$ cat src/rtl/if_id_fifo_pkg.sv
// -----------------------------------------------------------------------------
// if_id_fifo_pkg
// Shared constants for the IF/ID decoupling queue.
//   XLEN_DEFAULT / ILEN_DEFAULT : default pc and instruction widths.
//   Zero                        : bubble bit; replicate to any width for an
//                                 all-zero pc/instruction.
//   op_e                        : per-cycle queue operation, {push, pop}.
// -----------------------------------------------------------------------------
package if_id_fifo_pkg;

  localparam int XLEN_DEFAULT = 32;
  localparam int ILEN_DEFAULT = 32;

  // Decode treats an all-zero instruction as a bubble.
  localparam logic Zero = 1'b0;

  // Bit order matches {push, pop}, so a plain cast classifies a cycle.
  typedef enum logic [1:0] {
    OP_IDLE = 2'b00,
    OP_POP  = 2'b01,
    OP_PUSH = 2'b10,
    OP_BOTH = 2'b11
  } op_e;

endpackage : if_id_fifo_pkg

$ cat src/rtl/if_id_fifo_if.sv
// -----------------------------------------------------------------------------
// if_id_fifo_if
// Handshake bundle between fetch (producer), the queue, and decode (consumer).
//   in_valid/in_pc/in_inst : fetched entry from IF
//   in_ready               : queue can accept (not full)
//   out_valid/out_pc/out_inst : head entry toward ID (zero when empty)
//   out_ready              : ID consumes the head (low = decode stall)
// Modports:
//   master : the pipeline side (drives IF entry and ID ready)
//   slave  : the queue itself
// -----------------------------------------------------------------------------
interface if_id_fifo_if #(
  parameter int XLEN = 32,
  parameter int ILEN = 32
);

  logic            in_valid;
  logic [XLEN-1:0] in_pc;
  logic [ILEN-1:0] in_inst;
  logic            in_ready;
  logic            out_valid;
  logic [XLEN-1:0] out_pc;
  logic [ILEN-1:0] out_inst;
  logic            out_ready;

  modport master (
    output in_valid, in_pc, in_inst, out_ready,
    input  in_ready, out_valid, out_pc, out_inst
  );

  modport slave (
    input  in_valid, in_pc, in_inst, out_ready,
    output in_ready, out_valid, out_pc, out_inst
  );

endinterface : if_id_fifo_if

$ cat src/rtl/if_id_fifo.sv
// -----------------------------------------------------------------------------
// if_id_fifo
// DEPTH-entry circular buffer of {pc, inst} between IF and ID, so fetch keeps
// running while decode stalls. A flush empties it in one cycle; when empty the
// head reads as an all-zero bubble.
// Ports:
//   clk   : clock
//   rst   : synchronous active-high reset (same effect as flush)
//   flush : branch/jump redirect, discards every entry
//   bus   : if_id_fifo_if.slave handshake bundle
//   count : current occupancy, 0..DEPTH
// -----------------------------------------------------------------------------
module if_id_fifo
  import if_id_fifo_pkg::*;
#(
  parameter int XLEN  = XLEN_DEFAULT,
  parameter int ILEN  = ILEN_DEFAULT,
  parameter int DEPTH = 4,
  parameter int CNT_W = $clog2(DEPTH) + 1
) (
  input  logic             clk,
  input  logic             rst,
  input  logic             flush,
  if_id_fifo_if.slave      bus,
  output logic [CNT_W-1:0] count
);

  localparam int               PTR_W    = $clog2(DEPTH);
  localparam int               ENT_W    = XLEN + ILEN;
  localparam logic [CNT_W-1:0] FULL_CNT = CNT_W'(DEPTH);

  logic [ENT_W-1:0] r_mem [DEPTH];
  logic [PTR_W-1:0] r_wr_ptr;
  logic [PTR_W-1:0] r_rd_ptr;
  logic [CNT_W-1:0] r_count;

  logic             w_push;
  logic             w_pop;
  logic [ENT_W-1:0] w_head;
  op_e              w_op;

  // Ready looks only at occupancy: a full queue refuses a push even when the
  // head is being popped in the same cycle, keeping ready off the ID path.
  assign bus.in_ready  = (r_count != FULL_CNT);
  assign bus.out_valid = (r_count != '0);

  // A flush cancels both sides of the handshake for this cycle.
  assign w_push = bus.in_valid  && bus.in_ready  && !flush;
  assign w_pop  = bus.out_valid && bus.out_ready && !flush;
  assign w_op   = op_e'({w_push, w_pop});

  // Pointers wrap for free because DEPTH is a power of two.
  // NOTE: sequential state uses non-blocking (<=) so every register samples
  // pre-edge values regardless of statement order.
  always_ff @(posedge clk) begin
    if (rst || flush) begin
      r_wr_ptr <= '0;
      r_rd_ptr <= '0;
      r_count  <= '0;
    end else begin
      if (w_push) r_wr_ptr <= r_wr_ptr + PTR_W'(1);
      if (w_pop)  r_rd_ptr <= r_rd_ptr + PTR_W'(1);
      unique case (w_op)
        OP_PUSH: r_count <= r_count + CNT_W'(1);
        OP_POP:  r_count <= r_count - CNT_W'(1);
        default: r_count <= r_count;
      endcase
    end
  end

  // NOTE: the storage array has no reset; stale contents are never visible
  // because the head is gated to zero while count is zero.
  always_ff @(posedge clk) begin
    if (w_push) r_mem[r_wr_ptr] <= {bus.in_pc, bus.in_inst};
  end

  assign w_head = r_mem[r_rd_ptr];

  // NOTE: combinational outputs get a default first so no path can infer a
  // latch.
  always_comb begin
    bus.out_pc   = {XLEN{Zero}};
    bus.out_inst = {ILEN{Zero}};
    if (bus.out_valid) begin
      bus.out_pc   = w_head[ENT_W-1:ILEN];
      bus.out_inst = w_head[ILEN-1:0];
    end
  end

  assign count = r_count;

endmodule : if_id_fifo

$ cat src/flat_wrapper.sv
// flat-port wrapper written by rule: the top's interface ports become plain ports
module if_id_fifo_flat import if_id_fifo_pkg::*;
#(
  parameter int XLEN  = XLEN_DEFAULT,
  parameter int ILEN  = ILEN_DEFAULT,
  parameter int DEPTH = 4,
  parameter int CNT_W = $clog2(DEPTH) + 1
)
  (clk, rst, flush, count, bus_in_valid, bus_in_pc, bus_in_inst, bus_out_ready, bus_in_ready, bus_out_valid, bus_out_pc, bus_out_inst);
  if_id_fifo_if #(.XLEN(XLEN), .ILEN(ILEN)) bus_i ();
  input  logic clk;
  input  logic rst;
  input  logic flush;
  output logic [CNT_W-1:0] count;
  input wire logic [$bits(bus_i.in_valid)-1:0] bus_in_valid;
  input wire logic [$bits(bus_i.in_pc)-1:0] bus_in_pc;
  input wire logic [$bits(bus_i.in_inst)-1:0] bus_in_inst;
  input wire logic [$bits(bus_i.out_ready)-1:0] bus_out_ready;
  output wire logic [$bits(bus_i.in_ready)-1:0] bus_in_ready;
  output wire logic [$bits(bus_i.out_valid)-1:0] bus_out_valid;
  output wire logic [$bits(bus_i.out_pc)-1:0] bus_out_pc;
  output wire logic [$bits(bus_i.out_inst)-1:0] bus_out_inst;
  assign bus_i.in_valid = bus_in_valid;
  assign bus_i.in_pc = bus_in_pc;
  assign bus_i.in_inst = bus_in_inst;
  assign bus_i.out_ready = bus_out_ready;
  assign bus_in_ready = bus_i.in_ready;
  assign bus_out_valid = bus_i.out_valid;
  assign bus_out_pc = bus_i.out_pc;
  assign bus_out_inst = bus_i.out_inst;
  if_id_fifo #(.XLEN(XLEN), .ILEN(ILEN), .DEPTH(DEPTH), .CNT_W(CNT_W)) u_core (.clk(clk), .rst(rst), .flush(flush), .bus(bus_i), .count(count));
endmodule
$ cat config.mk
export PLATFORM = ihp-sg13g2
export DESIGN_NAME = if_id_fifo_flat
export DESIGN_NICKNAME = d
export VERILOG_FILES = /design/src/rtl/if_id_fifo_pkg.sv /design/src/rtl/if_id_fifo_if.sv /design/src/rtl/if_id_fifo.sv /design/src/flat_wrapper.sv
export SDC_FILE = /design/constraint.sdc
export NUM_CORES = 1
export LEC_CHECK = 0
export ABC_CLOCK_PERIOD_IN_PS = 2500
export BUFFER_PORTS_ARGS = -buffer_cell sg13g2_buf_4
export CORE_ASPECT_RATIO = 0.5
export CORE_MARGIN = 20
export CORE_UTILIZATION = 52
export CTS_CLUSTER_DIAMETER = 100
export DETAILED_ROUTE_END_ITERATION = 16
export PLACE_DENSITY = 0.74
export SYNTH_ARGS = -nofsm -noshare
export SYNTH_HDL_FRONTEND = slang
export SYNTH_SLANG_ARGS = --single-unit
$ cat constraint.sdc
create_clock -name clk -period 2.5 [get_ports clk]
set_clock_uncertainty 0.2 [all_clocks]
set_input_delay 0 -clock clk [delete_from_list [all_inputs] [get_ports clk]]
set_output_delay 0 -clock clk [all_outputs]
set_load 0.05 [all_outputs]
==> metrics.md, run 1 <==
| Metric | Value |
|---|---|
| Status | complete, no violations |
| Fin crit period | 1780 ps |
| Hold Path Class | flip-flop to flip-flop |
| WP data required | 2300 ps |
| Final WL | 37.2 mm |
| Ports | 138 |
| Iter 0 DRT Violations | 210 |
| Largest net degree at the start of global routing | 9 |
| Post-cts resize count | 0 |
| CTS tree | built |
| Slew margin rel. | 81.7% |
| Max-fanout violation count | 0 |
| Initial Utilization | 54.4% |
| Final HPWL DP | 27.4 mm |
| Seq/Total Area, Yosys | 58.4% |
| Top FF cell, synth | dfrbpq_1 |
| Power Density | 404 mW/mm2 |
| Nets | 1359 |
| Worst Reg-to-Reg Cells | 7 |
| Clk slew on worst S/H paths | 20 ps |
| Most numerous cell in the Yosys netlist | dfrbpq_1 |
| Setup crit start kind | flip-flop |
| Clk root buf | buf_16 |
| Setup violators final | 0 |
| Peak supply drop | 5750 uV |
| Hold Path Depth | 1 |
| Netlist Area Pre-Place | 0.0222 mm2 |
| Filler Cell Count | 1638 |
| Hold WS | 114 ps |
| Post-synth top cells | 265 x dfrbpq_1, 252 x mux2_1, 65 x and2_1 |
| Chip height | 186 um |
| Layout cell share with drive strength beyond 1 | 15.7% |
| R2r startpoint | u_core.count[0] |
| Initial antenna violation count | 0 |
| Synthesized instance count | 752 |
| Area of the multi-input gates | 0.00812 mm2 |
| Post-layout util | 71.0% |
| Drt wl/cell | 28.7 um |
| First-pass iteration count of the detailed router | 4 |
| Hold path startpoint | u_core.r_mem[3][8] |
| Worst-Margin Slew | 460 ps |
| Residual DRC | 0 |
| CTS Buf Count | 43 |
| Hold Buf Count CTS | 69 |
| Total track usage | 7.94% |
| Avg Inst Size Synth | 29.6 um2 |
| Hold Violations, Final | 0 |
| Post-DRT Antenna Nets | 0 |
| P&R area growth vs syn | 30.5% |
| P_leak | 999 nW |
| Gp weighted congestion | 0.493 |
| RSZ-0062 raised after global routing | no |
| Die ar. | 0.0619 mm2 |
| Max-slew violations | 0 |
| Vias per cell | 5.40 |
| #FFs+latches synth | 265 |
| Setup repair bufs after CTS | 0 |
| Seq. cell area | 0.0130 mm2 |
| Crit path max fanout | 8 |
| Setup TNS | 0 ps |
| Core Footprint | 0.0409 mm2 |
| Netlist cell types | 32 |
| Antenna Cells | 0 |
| Placed cells | 1176 |
| Horiz. Die Dim | 333 um |
| Vias in the first global route | 8131 |
| Ys Warns | 1 |
| Top cells by area, synth | dfrbpq_1 58%, mux2_1 21%, mux4_1 11% |
| Max Buffers Root-to-Sink | 3 |
| Number of port buffers | 137 |
| Period utilization | 71.4% |
| CP endpoint kind | output pin |
| Post-synth top area share | 58.4% |
| Setup Crit Path Kind | flip-flop to output pin |
| H-tree depth | 3 |
| Clock tree sinks | 265 |
| Skew-Pair Late Insertion Delay | 260 ps |
| Non-filler cells, final | 1296 |
| N_taps | 0 |
| Row cnt | 37 |
| First-pass GRT wire length | 58.4 mm |
| Via Count | 7000 |
| Tot Pwr | 11.7 mW |
| WP data arrival | 1580 ps |
| Max Cap Violations | 0 |
| Peak Freq | 561 MHz |
| Remaining global-route overflow | 0 |
| Leading area contributor after synthesis | dfrbpq_1 |
[per-stage QoR]
stage	area (um2)	worst slack, ps
floorplan	24200	961
global placement	25600	786
detailed placement	25600	710
CTS	29000	650
global route	29000	548
finish	29000	716
[cells in the final DEF (no fill, tap or decap), drive strengths merged, types with 5 or more instances in the layout]
cell type and n:
a21oi 5, and2 65, buf 266, dfrbpq 265
dlygate4sd3 69, inv 5, mux2 256, mux4 64
nor2 7, tiehi 265
[routing by layer]
metal,wire length (um),global-route usage [%],part of all wire [%],vias to the layer above
Metal1,-,-,-,3863
Metal2,21900,20.6,59,3124
Metal3,15200,12.2,41,13
Metal4,108,0,0.29,0
Metal5,0,0,0,-
[flip-flops by register name, indices dropped and copies added, names as in the netlist, named ones only]
| name | cells |
|---|---|
| u_core.r_wr_ptr | 2 |
| u_core.r_rd_ptr | 2 |
| u_core.count | 3 |
| u_core.r_mem | 256 |
[power by group]
group / total (mW) / switching [mW] / internal [mW]
clock network: 4.23 / 1.32 / 2.91
registers: 6.59 / 0.180 / 6.41
logic: 0.917 / 0.340 / 0.577
[final timing paths]
check,to,slack (ps)
worst max-delay path,bus_out_inst[30],720
worst min-delay path,u_core.r_mem[3][8],110
worst max register to register,u_core.r_mem[0][19],730
worst min register to register,u_core.r_mem[3][8],110
[cell type report]
| class | count | area share, % |
|---|---|---|
| inverter | 4 | 0.0750 |
| timing repair buffer | 285 | 12.8 |
| multi-input combinational | 426 | 28.0 |
| clock inverter | 1 | 0.0188 |
| tie | 265 | 6.63 |
| clock buffer | 50 | 7.81 |
| sequential | 265 | 44.7 |
[worst max-delay path, stage by stage, from the launching register on]
cell      delay [ps]
dfrbpq_1         330
buf_2            220
buf_1            270
mux4_1           300
and2_1            90
buf_4            100
[logic make-up after synthesis]
logic type,after synthesis,synth area share (%)
xor+xnor,3,0.196
other cells,1,0.0326
buf+inv,60,5.08
simple gates,93,4.02
flops,265,58.4
compound gates,10,0.432
mux,320,31.9
Power figures use the tool's default switching activity.
==> run 2, diff against run 1 <==
- ABC_AREA: not set -> 1
- ABC_CLOCK_PERIOD_IN_PS: 2500 -> 1700
- clock period: 2.5 -> 1.7 ns (I/O delays scaled with it)
==> run 2 against run 1 <==
Effect of this change: total power up 45%; largest cell class unchanged; critical endpoint is now u_core.r_mem[0][47]; wire length up 22%; sequential share of layout area down 2.7 points; clock power up 47%; worst hold slack worse by 30 ps; cell count up 59%; utilization up 1.4 points; register-to-register slack worse by 650 ps.
==> metrics.md, run 2 <==
| Metric | Value |
|---|---|
| Placed cells | 1943 |
| Remaining global-route overflow | 0 |
| Layout cell share with drive strength beyond 1 | 12.8% |
| Filler Cell Count | 1881 |
| Slew margin rel. | 91.6% |
| CP endpoint kind | flip-flop |
| Most numerous cell in the Yosys netlist | o21ai_1 |
| Metal2 wire length | 27.1 mm |
| Post-synth top area share | 56.4% |
| CTS tree | built |
| Metal3 Track Usage GR | 13.2% |
| Detail Route Metal4 WL | 1.08 mm |
| Final WL | 45.5 mm |
| Total track usage | 9.22% |
| Commonest non-fill, non-tap cell in the layout | o21ai_1 |
| Seq/Total Area, Yosys | 56.4% |
| Peak Freq | 619 MHz |
| Initial antenna violation count | 0 |
| Setup Crit Path Kind | flip-flop to flip-flop |
| Commonest non-fill, non-tap cells in the layout | 322 x o21ai_1, 267 x nand2_1, 265 x tiehi |
| Crit path max fanout | 8 |
| Max-slew violations | 0 |
| Setup ws final | 83.8 ps |
| Gp weighted congestion | 0.478 |
| Wire length on Metal3 | 17.3 mm |
| Skew-Pair Late Insertion Delay | 260 ps |
| Max-fanout violation count | 0 |
| Post-synth top cells | 322 x o21ai_1, 268 x nand2_1, 265 x dfrbpq_1 |
| Via Count | 11100 |
| Crit path top cell by count | nand2_2 |
| Die ar. | 0.0637 mm2 |
| WP data arrival | 1530 ps |
| Netlist Area Pre-Place | 0.0230 mm2 |
| Vias in the first global route | 11200 |
| Final HPWL DP | 34.2 mm |
| CP max-delay cell | dfrbpq_2 |
| Netlist cell types | 20 |
| Nets | 2130 |
| WP data required | 1620 ps |
| Metal2 Track Usage GR | 24.8% |
| Horiz. Die Dim | 337 um |
| GR Metal4 Demand/Resource | 0.0200% |
| Setup violators final | 0 |
| First-pass iteration count of the detailed router | 4 |
| Clk root buf | buf_16 |
| Row cnt | 38 |
| P&R area growth vs syn | 34.3% |
| Clk slew on worst S/H paths | 20 ps |
| Worst path max stage delay | 220 ps |
| Peak supply drop | 15800 uV |
| Period utilization | 95.1% |
| P_leak | 979 nW |
| Avg Inst Size Synth | 15.8 um2 |
| Max Cap Violations | 0 |
| Power Density | 551 mW/mm2 |
| Drt wl/cell | 22.0 um |
| Setup TNS | 0 ps |
| Chip height | 189 um |
| #FFs+latches synth | 265 |
| Max Buffers Root-to-Sink | 3 |
| H-tree depth | 3 |
| Largest Register | u_core.r_mem |
| Iter 0 DRT Violations | 610 |
| Number of port buffers | 137 |
| Initial Utilization | 53.9% |
| Top FF cell, synth | dfrbpq_1 |
| Fin crit period | 1620 ps |
| Clock tree sinks | 265 |
| Non-filler cells, final | 2067 |
| Leading area contributor after synthesis | dfrbpq_1 |
| Status | complete, no violations |
| Core Footprint | 0.0427 mm2 |
| Post-DRT Antenna Nets | 0 |
| Setup crit start kind | flip-flop |
| N_taps | 0 |
| Worst-Margin Slew | 211 ps |
| Residual DRC | 0 |
| Antenna Cells | 0 |
| Hold Path Class | flip-flop to flip-flop |
| Top cells by area, synth | dfrbpq_1 56%, o21ai_1 13%, nand2_1 8.5% |
| Synthesized instance count | 1453 |
| DP Worst Slack | 90.5 ps |
| Largest net degree at the start of global routing | 9 |
| Max reg flops | 256 |
| Ys Warns | 1 |
| Ports | 138 |
| Hold WS | 84.9 ps |
| CTS Buf Count | 43 |
| Layer with the highest usage | Metal2 |
| Hold Violations, Final | 0 |
| Worst path cell trace | nor2_2 -> nand2_2 -> nand2_2 -> inv_2 -> nand2_2 -> nor2_1 -> nand2_2 -> buf_2 -> buf_1 -> o21ai_1 |
| Vias per cell | 5.37 |
| First-pass GRT wire length | 72.4 mm |
==> run 2: changes by cell type after synthesis, sizes merged, moves of 3 or more <==
cell / change
a21oi: +125
inv: +135
mux4: -64
nand2b: +127
nor3: +3
nand3: +68
nand2: +273
mux2: -256
o21ai: +318
buf: +49
and2: -65
nor4: -4
==> run 2: cells by family (layout without fill, tap and decap cells) <==
kind of cell / count (synthesis) / in the layout / synth area share [%]
DFF: 265 / 265 / 56.4
AOI/OAI and AO/OA: 452 / 452 / 17.8
other: 1 / 265 / 0.0316
and+or+nand+nor: 490 / 490 / 17.2
buffers and inverters: 244 / 594 / 8.39
xor gates and xnor gates: 1 / 1 / 0.0631
==> run 2: final timing paths <==
check	from	endpoint	slack, ps	cells after the start
worst max-delay path	u_core.count[0]	u_core.r_mem[0][47]	80	10
worst min-delay path	u_core.r_mem[1][33]	u_core.r_mem[1][33]	80	2
worst min register to register	u_core.r_mem[1][33]	u_core.r_mem[1][33]	80	2
worst max register to register	u_core.count[0]	u_core.r_mem[0][47]	80	10
==> run 2: layer usage <==
metal / vias to the layer above / part of all wire (%)
Metal5: - / 0
Metal4: 0 / 2.4
Metal3: 224 / 38
Metal2: 4978 / 60
Metal1: 5901 / -
==> run 2: critical path, delay by kind of cell (launching register included) <==
| kind | cells | cell delay, ps |
|---|---|---|
| AO/OA/AOI/OAI | 1 | 130 |
| buffers and inverters | 3 | 380 |
| flip-flops | 1 | 220 |
| AND/OR/NAND/NOR | 6 | 550 |
==> run 2: through the flow <==
step | area (um2) | total power [mW] | utilization [%]
after global placement | 27300 | 10.7 | 64.1
after detailed placement | 27300 | 10.7 | 64.1
final | 30900 | 17.0 | 72.4
after floorplan | 24900 | 10.4 | -
after CTS | 30800 | 17.1 | 72.1
after global routing | 30900 | 17.5 | 72.4
==> run 2: layout make-up <==
class / instances / area, um2 / area share, %
flip-flops and latches: 265 / 13000 / 42.1
multi-input cells: 943 / 8100 / 26.2
repair buffers: 404 / 4830 / 15.6
clock buffers: 50 / 2270 / 7.34
tie cells: 265 / 1920 / 6.23
inverters: 139 / 766 / 2.48
clock inverters: 1 / 5.44 / 0.0176
==> run 2: power breakdown <==
part           switching (mW)  internal (mW)  total [mW]
registers               0.221           9.33        9.55
clock network            1.93           4.27        6.21
logic                   0.624          0.633        1.26
==> run 2: repair_timing <==
| item | in CTS | in global routing |
|---|---|---|
| pin swaps | 0 | 4 |
| gates resized for setup | 2 | 28 |
| endpoints found under the setup margin | 13 | 116 |
| hold buffers | 70 | 0 |
| setup buffers | 0 | 3 |
| endpoints found under the hold margin | 265 | 0 |
==> run 3, diff against run 2 <==
- REMOVE_ABC_BUFFERS: not set -> 1
==> run 3 against run 2 <==
Effect of this change: fmax up 2.2%; largest power group unchanged; sequential share of layout area rose by 0.058 points; clock-buffer cell count is the same; total power up 0.13%; highest routed layer is now Metal5; design area shrank 0.12%; critical path depth unchanged; global-route usage decreased by 0.074 points; clock power about the same; sequential power barely moved.
==> metrics.md, run 3 (synthesis results as in run 2) <==
| Metric | Value |
|---|---|
| Slew margin rel. | 91.5% |
| Max-fanout violation count | 0 |
| First-pass iteration count of the detailed router | 4 |
| Peak Freq | 633 MHz |
| Power Density | 552 mW/mm2 |
| Worst-Margin Slew | 214 ps |
| Largest Register | u_core.r_mem |
| Sw Ratio | 16.4% |
| Row cnt | 38 |
| Initial antenna violation count | 0 |
| H-tree depth | 3 |
| Nets | 2125 |
| P_leak | 971 nW |
| Die ar. | 0.0637 mm2 |
| Iter 0 DRT Violations | 579 |
| N_taps | 0 |
| Initial Utilization | 53.9% |
| Final HPWL DP | 34.6 mm |
| Metal2 Track Usage GR | 25.0% |
| Via Count | 11100 |
| Max-slew violations | 0 |
| Reg-to-Reg End | u_core.r_mem[3][63] |
| Worst Reg-to-Reg Cells | 10 |
| CTS Buf Count | 43 |
| Setup Crit Path Kind | flip-flop to flip-flop |
| Core Footprint | 0.0427 mm2 |
| CP max-delay cell | dfrbpq_2 |
| Area of the multi-input gates | 0.00808 mm2 |
| Hold Violations, Final | 0 |
| Skew-Pair Late Insertion Delay | 260 ps |
| Crit path top cell by count | nand2_2 |
| GR Metal4 Demand/Resource | 0.113% |
| Power share of the clock group | 36.5% |
| Total track usage | 9.14% |
| Fin crit period | 1580 ps |
| Chip height | 189 um |
| R2r startpoint | u_core.count[0] |
| Total placed instance area | 0.0274 mm2 |
| RSZ-0062 raised after global routing | no |
| Gate power share | 7.4% |
| CP endpoint kind | flip-flop |
| Gp weighted congestion | 0.491 |
| Max Cap Violations | 0 |
| Commonest non-fill, non-tap cells in the layout | 322 x o21ai_1, 268 x nand2_1, 265 x tiehi |
| Remaining global-route overflow | 0 |
| Status | complete, no violations |
| WP data required | 1620 ps |
| Worst path max stage delay | 210 ps |
| WP buf/inv | 3 |
| Seq. cell area | 0.0130 mm2 |
| Filler Cell Count | 1933 |
| Commonest non-fill, non-tap cell in the layout | o21ai_1 |
| Int Pwr | 14.2 mW |
| WP data arrival | 1500 ps |
| Setup violators final | 0 |
| Layer with the highest usage | Metal2 |
| Layout cell share with drive strength beyond 1 | 12.5% |
| Crit path max fanout | 7 |
| DP Worst Slack | 50.0 ps |
| Max reg flops | 256 |
| Post-DRT Antenna Nets | 0 |
| CTS tree | built |
| Hold Path Class | flip-flop to flip-flop |
| Vias per cell | 5.39 |
| Period utilization | 93.0% |
| Residual DRC | 0 |
| Vias in the first global route | 11100 |
| Largest net degree at the start of global routing | 9 |
| Peak supply drop | 27700 uV |
| Final WL | 45.5 mm |
| Cell area after layout | 0.0308 mm2 |
| Psw | 2.80 mW |
| Drt wl/cell | 22.1 um |
| Tot Pwr | 17.0 mW |
| Clk slew on worst S/H paths | 20 ps |
| Number of port buffers | 137 |
| Ports | 138 |
| Metal2 wire length | 27.4 mm |
| CP top delay family | simple AND/OR/NAND/NOR gates |
| Hold path startpoint | u_core.r_mem[1][19] |
| Metal3 Track Usage GR | 12.7% |
| Wire length on Metal3 | 16.9 mm |
| Antenna Cells | 0 |
| Setup crit start kind | flip-flop |
| Max Buffers Root-to-Sink | 3 |
| Detail Route Metal4 WL | 1.29 mm |
| Worst path cell trace | nor2_2 -> nand2_2 -> nand2_2 -> inv_2 -> nand2_2 -> nor2b_2 -> nand2_2 -> buf_1 -> buf_1 -> o21ai_1 |
| First-pass GRT wire length | 71.7 mm |
| Hold Path End | u_core.r_mem[1][19] |
| Sequential share of power | 56.0% |
| Horiz. Die Dim | 337 um |
| Register-to-register setup slack | 120 ps |
| Clk root buf | buf_16 |
| P&R area growth vs syn | 34.1% |
| Clock tree sinks | 265 |
| Hold Path Depth | 2 |
| Setup ws final | 119 ps |
-- run 3: cell count changes in the layout (fill, tap and decap cells not counted), sizes merged --
cell         previous run  this run
dlygate4sd3            70        69
buf                   384       380
-- run 3: through the flow --
stage / TNS (ps) / instances / util [%] / hold slack [ps]
after global placement: 0 / 1940 / 64.2 / 44.6
final: 0 / 2062 / 72.3 / 84.6
after CTS: 0 / 2060 / 72.2 / 87.0
after floorplan: -293610 / 1612 / - / -58.5
after detailed placement: 0 / 1940 / 64.2 / 46.8
after global routing: 0 / 2062 / 72.3 / 100
-- run 3: worst max-delay path by stage --
stage | from | end | depth (start not counted)
after floorplan | flip-flop | bus_out_inst[30] | 4
after global placement | u_core.count[0] | u_core.r_mem[0][46] | 10
after detailed placement | u_core.count[0] | u_core.r_mem[2][46] | 11
after CTS | flip-flop | bus_out_inst[24] | 8
after global routing | u_core.count[2] | bus_out_pc[6] | 6
final | u_core.count[0] | u_core.r_mem[3][63] | 10
-- run 3: metal layers --
layer / vias to the layer above / share of wire, %
Metal1: 5899 / -
Metal2: 4962 / 60
Metal3: 245 / 37
Metal4: 2 / 2.8
Metal5: - / 0.0088
-- run 3: timing repair --
item	4_1_cts	5_1_grt
pin swaps	0	2
setup buffers	0	2
endpoints found under the setup margin	46	59
endpoints found under the hold margin	265	0
hold buffers	69	0
resized for setup	7	13
-- run 3: worst register-to-register path, stage delays in order, from the launching register on --
cell and delay [ps]:
dfrbpq_2 210, nor2_2 70, nand2_2 50, nand2_2 60, inv_2 60, nand2_2 90
nor2b_2 120, nand2_2 130, buf_1 180, buf_1 160, o21ai_1 120
-- run 3: area by class of cell --
type                            instances  share of cell area, %
Inverter                              139                   2.46
Sequential cell                       265                   42.1
Tie cell                              265                   6.24
Timing Repair Buffer                  399                   15.6
Multi-Input combinational cell        943                   26.2
Clock buffer                           50                   7.35
Clock inverter                          1                 0.0176
-- run 3: power groups by stage --
stage | Clock [mW] | Sequential, mW | Combinational, mW
after CTS | 6.28 | 9.55 | 1.25
after floorplan | 0 | 9.53 | 0.809
after global placement | 0 | 9.58 | 1.09
after detailed placement | 0 | 9.60 | 1.14
final | 6.22 | 9.55 | 1.27
after global routing | 6.47 | 9.59 | 1.41
